[config.mk]
export PLATFORM = ihp-sg13g2
export DESIGN_NAME = conv2d_compute_stream
export DESIGN_NICKNAME = d
export VERILOG_FILES = /design/src/rtl/conv2d_compute_stream.sv
export SDC_FILE = /design/constraint.sdc
export NUM_CORES = 2
export LEC_CHECK = 0
export BUFFER_PORTS_ARGS = -buffer_cell sg13g2_buf_2
export CAP_MARGIN = 20
export CORE_ASPECT_RATIO = 1.5
export CORE_MARGIN = 20
export CORE_UTILIZATION = 55
export CTS_BUF_LIST = sg13g2_buf_16
export CTS_CLUSTER_DIAMETER = 60
export DETAILED_ROUTE_END_ITERATION = 12
export PLACE_DENSITY = 0.73
export SYNTH_ARGS = -nofsm -noshare
export SYNTH_HDL_FRONTEND = slang
export SYNTH_SLANG_ARGS = --single-unit
[constraint.sdc]
create_clock -name clk -period 5.3 [get_ports clk]
set_clock_uncertainty 0.1 [all_clocks]
set_input_delay 0.53 -clock clk [delete_from_list [all_inputs] [get_ports clk]]
set_output_delay 0.53 -clock clk [all_outputs]
set_load 0.02 [all_outputs]
[src/rtl/conv2d_compute_stream.sv]
// conv2d_compute_stream: single-MAC conv2D engine; loads a kernel, then sweeps the whole OFM with zero-padded halo.
// Optional macro RELU_EN clamps negative results to zero on wdata.
module conv2d_compute_stream #(
  parameter int DWIDTH     = 32,
  parameter int WT_DIM_MAX = 5,
  parameter int CWIDTH     = 16
) (
  input  logic                            clk,
  input  logic                            rst,
  input  logic                            start,
  input  logic [$clog2(WT_DIM_MAX+1)-1:0] wt_dim,
  input  logic [CWIDTH-1:0]               fm_dim,
  output logic                            idle,
  output logic                            done,
  output logic [CWIDTH-1:0]               cur_x,
  output logic [CWIDTH-1:0]               cur_y,
  output logic [$clog2(WT_DIM_MAX)-1:0]   cur_m,
  output logic [$clog2(WT_DIM_MAX)-1:0]   cur_n,
  input  logic [DWIDTH-1:0]               rdata,
  input  logic                            rdata_valid,
  output logic                            rdata_ready,
  output logic [DWIDTH-1:0]               wdata,
  output logic                            wdata_valid,
  input  logic                            wdata_ready
);
  localparam int WW = $clog2(WT_DIM_MAX + 1);
  localparam int MW = $clog2(WT_DIM_MAX);
  localparam int KW = $clog2(WT_DIM_MAX * WT_DIM_MAX);
  localparam int IW = CWIDTH + 2;

  typedef enum logic [2:0] {IDLE, READ_WT, COMPUTE, DRAIN, OUT} state_t;
  state_t state, state_nx;

  logic [WW-1:0] wd;
  logic [CWIDTH-1:0] fd, x, y;
  logic [MW-1:0] m, n;
  logic drain_cnt;
  logic signed [DWIDTH-1:0] wt [WT_DIM_MAX*WT_DIM_MAX];
  logic signed [DWIDTH-1:0] s1_d, s1_w, acc;
  logic s1_v;

  logic start_ok, rd_fire, wr_fire, n_last, m_last, x_last, pix_last, halo, adv, step;
  logic signed [IW-1:0] half, idx, idy, fds;
  logic [KW-1:0] widx;

  assign start_ok    = start && wt_dim[0] && wt_dim <= WW'(WT_DIM_MAX) && fm_dim != '0;
  assign half        = $signed(IW'(wd >> 1));
  assign idx         = $signed(IW'(x)) - half + $signed(IW'(n));
  assign idy         = $signed(IW'(y)) - half + $signed(IW'(m));
  assign fds         = $signed(IW'(fd));
  assign halo        = idx[IW-1] || idy[IW-1] || idx >= fds || idy >= fds;
  assign widx        = KW'(m) * KW'(wd) + KW'(n);
  assign n_last      = WW'(n) == wd - WW'(1);
  assign m_last      = WW'(m) == wd - WW'(1);
  assign x_last      = x == fd - CWIDTH'(1);
  assign pix_last    = x_last && y == fd - CWIDTH'(1);
  assign idle        = state == IDLE;
  assign rdata_ready = state == READ_WT || (state == COMPUTE && !halo);
  assign wdata_valid = state == OUT;
  assign rd_fire     = rdata_valid && rdata_ready;
  assign wr_fire     = wdata_valid && wdata_ready;
  assign adv         = state == COMPUTE && (halo || rdata_valid);
  assign step        = (state == READ_WT && rd_fire) || adv;
  assign cur_x       = x;
  assign cur_y       = y;
  assign cur_m       = m;
  assign cur_n       = n;
`ifdef RELU_EN
  assign wdata       = acc[DWIDTH-1] ? '0 : acc;
`else
  assign wdata       = acc;
`endif

  // state register
  always_ff @(posedge clk or negedge rst)
    if (!rst) state <= IDLE;
    else state <= state_nx;

  // next-state: weight load, window sweep, pipeline drain, output handshake
  always_comb begin
    state_nx = state;
    case (state)
      IDLE:    state_nx = start_ok ? READ_WT : IDLE;
      READ_WT: state_nx = rd_fire && n_last && m_last ? COMPUTE : READ_WT;
      COMPUTE: state_nx = adv && n_last && m_last ? DRAIN : COMPUTE;
      DRAIN:   state_nx = drain_cnt ? OUT : DRAIN;
      OUT:     state_nx = wr_fire ? (pix_last ? IDLE : COMPUTE) : OUT;
      default: state_nx = IDLE;
    endcase
  end

  // kernel (m,n) and pixel (x,y) counters, run configuration, done pulse
  always_ff @(posedge clk or negedge rst)
    if (!rst) begin
      {x, y, m, n, wd, fd, drain_cnt, done} <= '0;
    end else begin
      done      <= wr_fire && pix_last;
      drain_cnt <= state == DRAIN ? !drain_cnt : 1'b0;
      if (state == IDLE && start_ok) begin
        wd <= wt_dim;
        fd <= fm_dim;
        {x, y, m, n} <= '0;
      end else if (step) begin
        n <= n_last ? '0 : n + MW'(1);
        m <= n_last ? (m_last ? '0 : m + MW'(1)) : m;
      end else if (wr_fire && !pix_last) begin
        {m, n} <= '0;
        x <= x_last ? '0 : x + CWIDTH'(1);
        y <= x_last ? y + CWIDTH'(1) : y;
      end
    end

  // weight register file, written row-major during the load phase
  always_ff @(posedge clk or negedge rst)
    if (!rst) begin
      for (int i = 0; i < WT_DIM_MAX * WT_DIM_MAX; i++) wt[i] <= '0;
    end else if (state == READ_WT && rd_fire) begin
      wt[widx] <= $signed(rdata);
    end

  // two-stage MAC: register operands, then accumulate; cleared when the result is taken
  always_ff @(posedge clk or negedge rst)
    if (!rst) begin
      {s1_d, s1_w, acc, s1_v} <= '0;
    end else begin
      s1_v <= adv;
      s1_d <= halo ? '0 : $signed(rdata);
      s1_w <= wt[widx];
      acc  <= wr_fire ? '0 : (s1_v ? acc + s1_w * s1_d : acc);
    end
endmodule

Word level (Yosys, flattened, before mapping). Index checks and enable logic that the tools add are counted.

Bits in registers: 959. Input port bits: 56. Output and inout bits: 74. Word-level logic and storage cells: 136.

$add $sub $neg: 12. $mul: 2. Order comparisons: 5. Equal/unequal tests: 10. Mux-type cells: 33. Bitwise logic cells: 1. Reduce and logical (&&, ||, !) cells: 35.

Operators by type and width (count): bitwise mux 800 bit (1); two-way mux 32 bit (6); binary-select mux 32 bit (select 5 bit) (1); demux 32 bit (select 5 bit) (1); two-way mux 16 bit (8); adder 17 x 4 -> 18 bit (2); greater-or-equal comparator 18 x 17 -> 1 bit (2); subtractor 16 x 2 -> 17 bit (2); adder 16 x 1 -> 16 bit, second input constant (2); adder 32 bit (1); equality test 16 bit (2); multiplier 32 x 32 -> 32 bit (1); two-way mux 3 bit (10); logical AND 1 bit (17); nonzero test 16 bit (1); subtractor 16 x 1 -> 16 bit, second input constant (1); one-hot mux 3 bit (5 select lines) (1); adder 3 x 1 -> 3 bit, second input constant (2); equality test 3 x 2 -> 1 bit, second input constant (2); equality test 3 bit (2); greater-or-equal comparator 6 bit, second input constant (1); logical OR 1 bit (6); < comparator 6 x 1 -> 1 bit, second input constant (1); NOT 5 -> 6 bit (1); 16 further kinds (24).

Logic depth before layout (Yosys ltp).
Depth in word-level cells: 13. Gate-level depth with buffers: 39. Mapped depth without buffers: 27.

Worst setup path before layout. Ideal clock, no wire load.

Path kind: register to register. Start point: register s1_w[4]. End point: register acc[31] (netlist: wdata[31]). Setup time: 0.118 ns. Arrival time: 3.792 ns. Data required time: 5.082 ns. Path slack: 1.290 ns. Stages on the path, launching flop included: 38. Buffers on the path: 11. Clock period less this slack: 4.010 ns. Cell sequence: dfrbpq_1 > buf_4 > buf_8 > nand4_1 > o21ai_1 > buf_2 > xor2_1 > xnor2_1 > xor2_1 > xnor2_1 > xor2_1 > xnor2_1 > buf_2 > nand3b_1 > buf_2 > and3_1 > buf_1 > or3_1 > (+2 left out) > and2_1 > buf_2 > a221oi_1 > nand3_1 > buf_2 > a21oi_1 > o21ai_1 > buf_2 > o21ai_1 > buf_4 > nand3_1 > a21oi_2 > o21ai_1 > o21ai_1 > a21oi_2 > a21o_2 > mux2_1 > and3_1.

Word-level cells in the longest chain between the ends: 4.

RTL lines: start, declared (RTL line 39) `logic signed [DWIDTH-1:0] s1_d, s1_w, acc;`; start signal, assigned (RTL line 128) `s1_w <= wt[widx];`; multiplier 32 x 32 -> 32 bit (RTL line 129) `acc <= wr_fire ? '0 : (s1_v ? acc + s1_w * s1_d : acc);`; adder 32 bit (RTL line 129); two-way mux 32 bit (2 in a row) (RTL line 129); end signal, assigned (RTL line 129); end, declared (RTL line 39).

Every way passes these cells. The select of a mux whose other input is x is not followed. A chain may end at the register's enable or synchronous reset.

Worst setup path in the final report.
Start point: register s1_w[2]. End point: register acc[30] (netlist: wdata[30]).

Same word-level chain as after synthesis.

==> run metrics <==
area of the die=around 260000 um2; Slowest cell on crit path=dfrbpq_1; clock-pin slew on the worst setup and hold paths=roughly 0.020 ns; DRC violation total after the first TritonRoute iteration=4570; CTS root buffer=buf_16; clock latency on the worst-skew pair=approximately 0.42 ns; Num CTS Buffers=roughly 180; DP HPWL=217000 um; Hold Violations, Final=0; failing checks=fanout limit; Final Setup Violations=0; Final min period=approximately 4.8 ns; first-pass GRT wire length=413000 um; sequential area share after synthesis=38.3%; IO Pins=130; Max FO, Critical Path=8; worst-case clock buffer depth=4; Synthesis Warnings=1; CTS Sinks=about 960; Setup Total Neg Slack=0 ns; proportion of layout cells with a drive suffix above 1=a little under 5%; Setup crit end kind=register; Worst Tran Pin Value=~0.89 ns; Crit Path Category=reg2reg; Total Wirelength=~280000 um; Routability Congestion=roughly 0.5; status=complete, but fails checks; syn_area_per_cell=roughly 16 um2; Worst EP required=between 5 and 6 ns; post-route antenna net violation count=0; synth unique cells=40; Synth Instances=7829; first-pass detailed-route iteration total=5; Final nets=8144; antenna violations before repair=3; number of global-route vias before repair=roughly 55000; Die H=about 620 um; end-of-flow core utilization=roughly 59%; Pins Over Slew Limit=0; GRT Resource Usage Total=13.3%; HP Class=in2reg; data arrival time of the critical path=roughly 5.0 ns; worst vdd ir=~17 mV; most common cell after layout, fill and taps aside=dfrbpq_1; leakage power figure=6520 nW; initial core utilization=55.5%; Cell Area, Synth=roughly 120000 um2; Die X=426 um; syn nets=just under 8000; CP Launch Type=register; pwr dens=between 200 and 300 nW/um2; # Max-Cap Violations=0; CP max stage delay=~0.27 ns; Avg Vias per Cell=between 7 and 8; register bit count reported by yosys=approximately 960; relative slew slack=64.4%; diode count=0; number of port buffers=129; GR Overflow Total=0; n_taps=0; Tcrit/Tclk final=just over 90%; Area Growth Syn to Fin=6.06%; fmax=between 200 and 250 MHz; RSZ-0062 raised after global routing=false; largest net degree at the start of global routing=17; WL per Instance=between 30 and 40 um; DR vias=around 58000; most frequent cells in the layout=dfrbpq_1 (959), nand2_1 (929), buf_1 (843), mux2_1 (835), xnor2_1 (814); max-fanout violation count=1; H-tree depth=5; number of core rows=152; CTS tree=done; Core Footprint=around 220000 um2; DRC viols=0
-- kinds of logic (layout without fill, tap and decap cells) --
kind of cell,count (synthesis),after routing,synth area share (%)
compound gates,1612,1612,13.2
mux,835,835,12.4
flops,959,959,38.3
simple gates,2296,2296,15.7
buf+inv,1047,1323,7.62
xor+xnor,1080,1080,12.8
-- report_power, final --
part | internal [W] | total [W] | switching, W
registers | 0.0125 | 0.0135 | 0.00103
logic | 0.00712 | 0.0180 | 0.0109
clock network | 0.00503 | 0.00743 | 0.00239
-- Yosys cell counts --
cell	n	area (um2)
dfrbpq_1	959	47000
nand2_1	929	6740
mux2_1	835	15200
xnor2_1	814	11800
buf_1	687	4990
a22oi_1	494	5360
a21oi_1	479	4350
o21ai_1	474	4300
nor2_1	357	2590
xor2_1	266	3860
and2_1	212	1920
or2_1	131	1190
nand2b_1	129	1170
buf_2	125	1130
inv_1	108	588
nand3_1	108	980
a21o_1	94	1190
nor3_1	82	744
nand4_1	80	871
nor2b_1	77	699
a221oi_1	66	958
buf_4	62	900
nor4_1	55	599
buf_8	51	1200
and3_1	37	470
or3_1	32	406
nand3b_1	28	356
buf_16	11	499
and4_1	10	145
nand2_2	9	98.0
or4_1	7	102
nor2_2	5	54.4
a21oi_2	4	58.1
nor2b_2	3	38.1
nor3_2	3	49.0
dlygate4sd2_1	2	29.0
a21o_2	1	14.5
and2_2	1	10.9
inv_2	1	7.26
nand2b_2	1	14.5
-- state kept, by name, indices dropped and copies added (netlist names) --
signal / cells
wdata: 32
done: 1
cur_x: 16
s1_v: 1
wd: 3
wt: 800
cur_m: 3
s1_w: 32
cur_y: 16
fd: 16
cur_n: 3
s1_d: 32
state: 3
drain_cnt: 1
-- final timing paths --
| path | depth (start not counted) | slack, ns | to | start |
|---|---|---|---|---|
| worst max register to register | 32 | 0.48 | wdata[30] | s1_w[2] |
| worst max-delay path | 32 | 0.48 | wdata[30] | s1_w[2] |
| max in group asynchronous | 7 | 3.20 | s1_d[17] | rst |
| min in group asynchronous | 2 | 0.59 | wt[233] | rst |
| worst min register to register | 1 | 0.19 | drain_cnt | drain_cnt |
| worst min-delay path | 3 | 0.18 | wd[1] | wt_dim[1] |
-- through the flow --
step	cell area (um2)	hold slack (ns)	cells	setup slack (ns)	power, W
floorplan	123000	0.155	7829	1.29	0.0275
global placement	121000	0.173	7888	0.505	0.0308
CTS	130000	0.0524	8083	0.0883	0.0387
detailed placement	121000	0.180	7888	0.344	0.0313
finish	130000	0.182	8105	0.479	0.0389
global route	130000	0.0340	8105	0.00897	0.0410
-- timing repair --
action                                  in CTS  in global routing
gates resized for setup                      1                  8
gates cloned                                 0                  0
hold buffers                                 0                  0
setup buffers                                0                 22
endpoints found under the setup margin       1                  5
pin swaps                                    0                 11
-- per-layer routing --
layer   up-vias  track usage, %  wire [um]
Metal1    27900               -          -
Metal2    27400            34.8     145000
Metal3     2862            18.8     111000
Metal4       37            1.20      23100
Metal5        -               0        304
-- final cells by class --
class / instances / area (um2)
inverter: 109 / 595
sequential: 959 / 47000
timing repair buffer: 1019 / 7760
fill: 11400 / 91100
clock inverter: 12 / 90.7
multi-input combinational: 5823 / 66400
clock buffer: 183 / 8300
-- worst max-delay path, delay by kind of cell, from the launching register on --
| kind | cells | cell delay, ns |
|---|---|---|
| AO/OA/AOI/OAI | 14 | 1.72 |
| AND/OR/NAND/NOR | 8 | 0.97 |
| buffers and inverters | 5 | 0.74 |
| XOR/XNOR | 4 | 0.69 |
| flip-flops | 1 | 0.27 |
| multiplexers | 1 | 0.20 |
(Power assumes the default switching activity.)
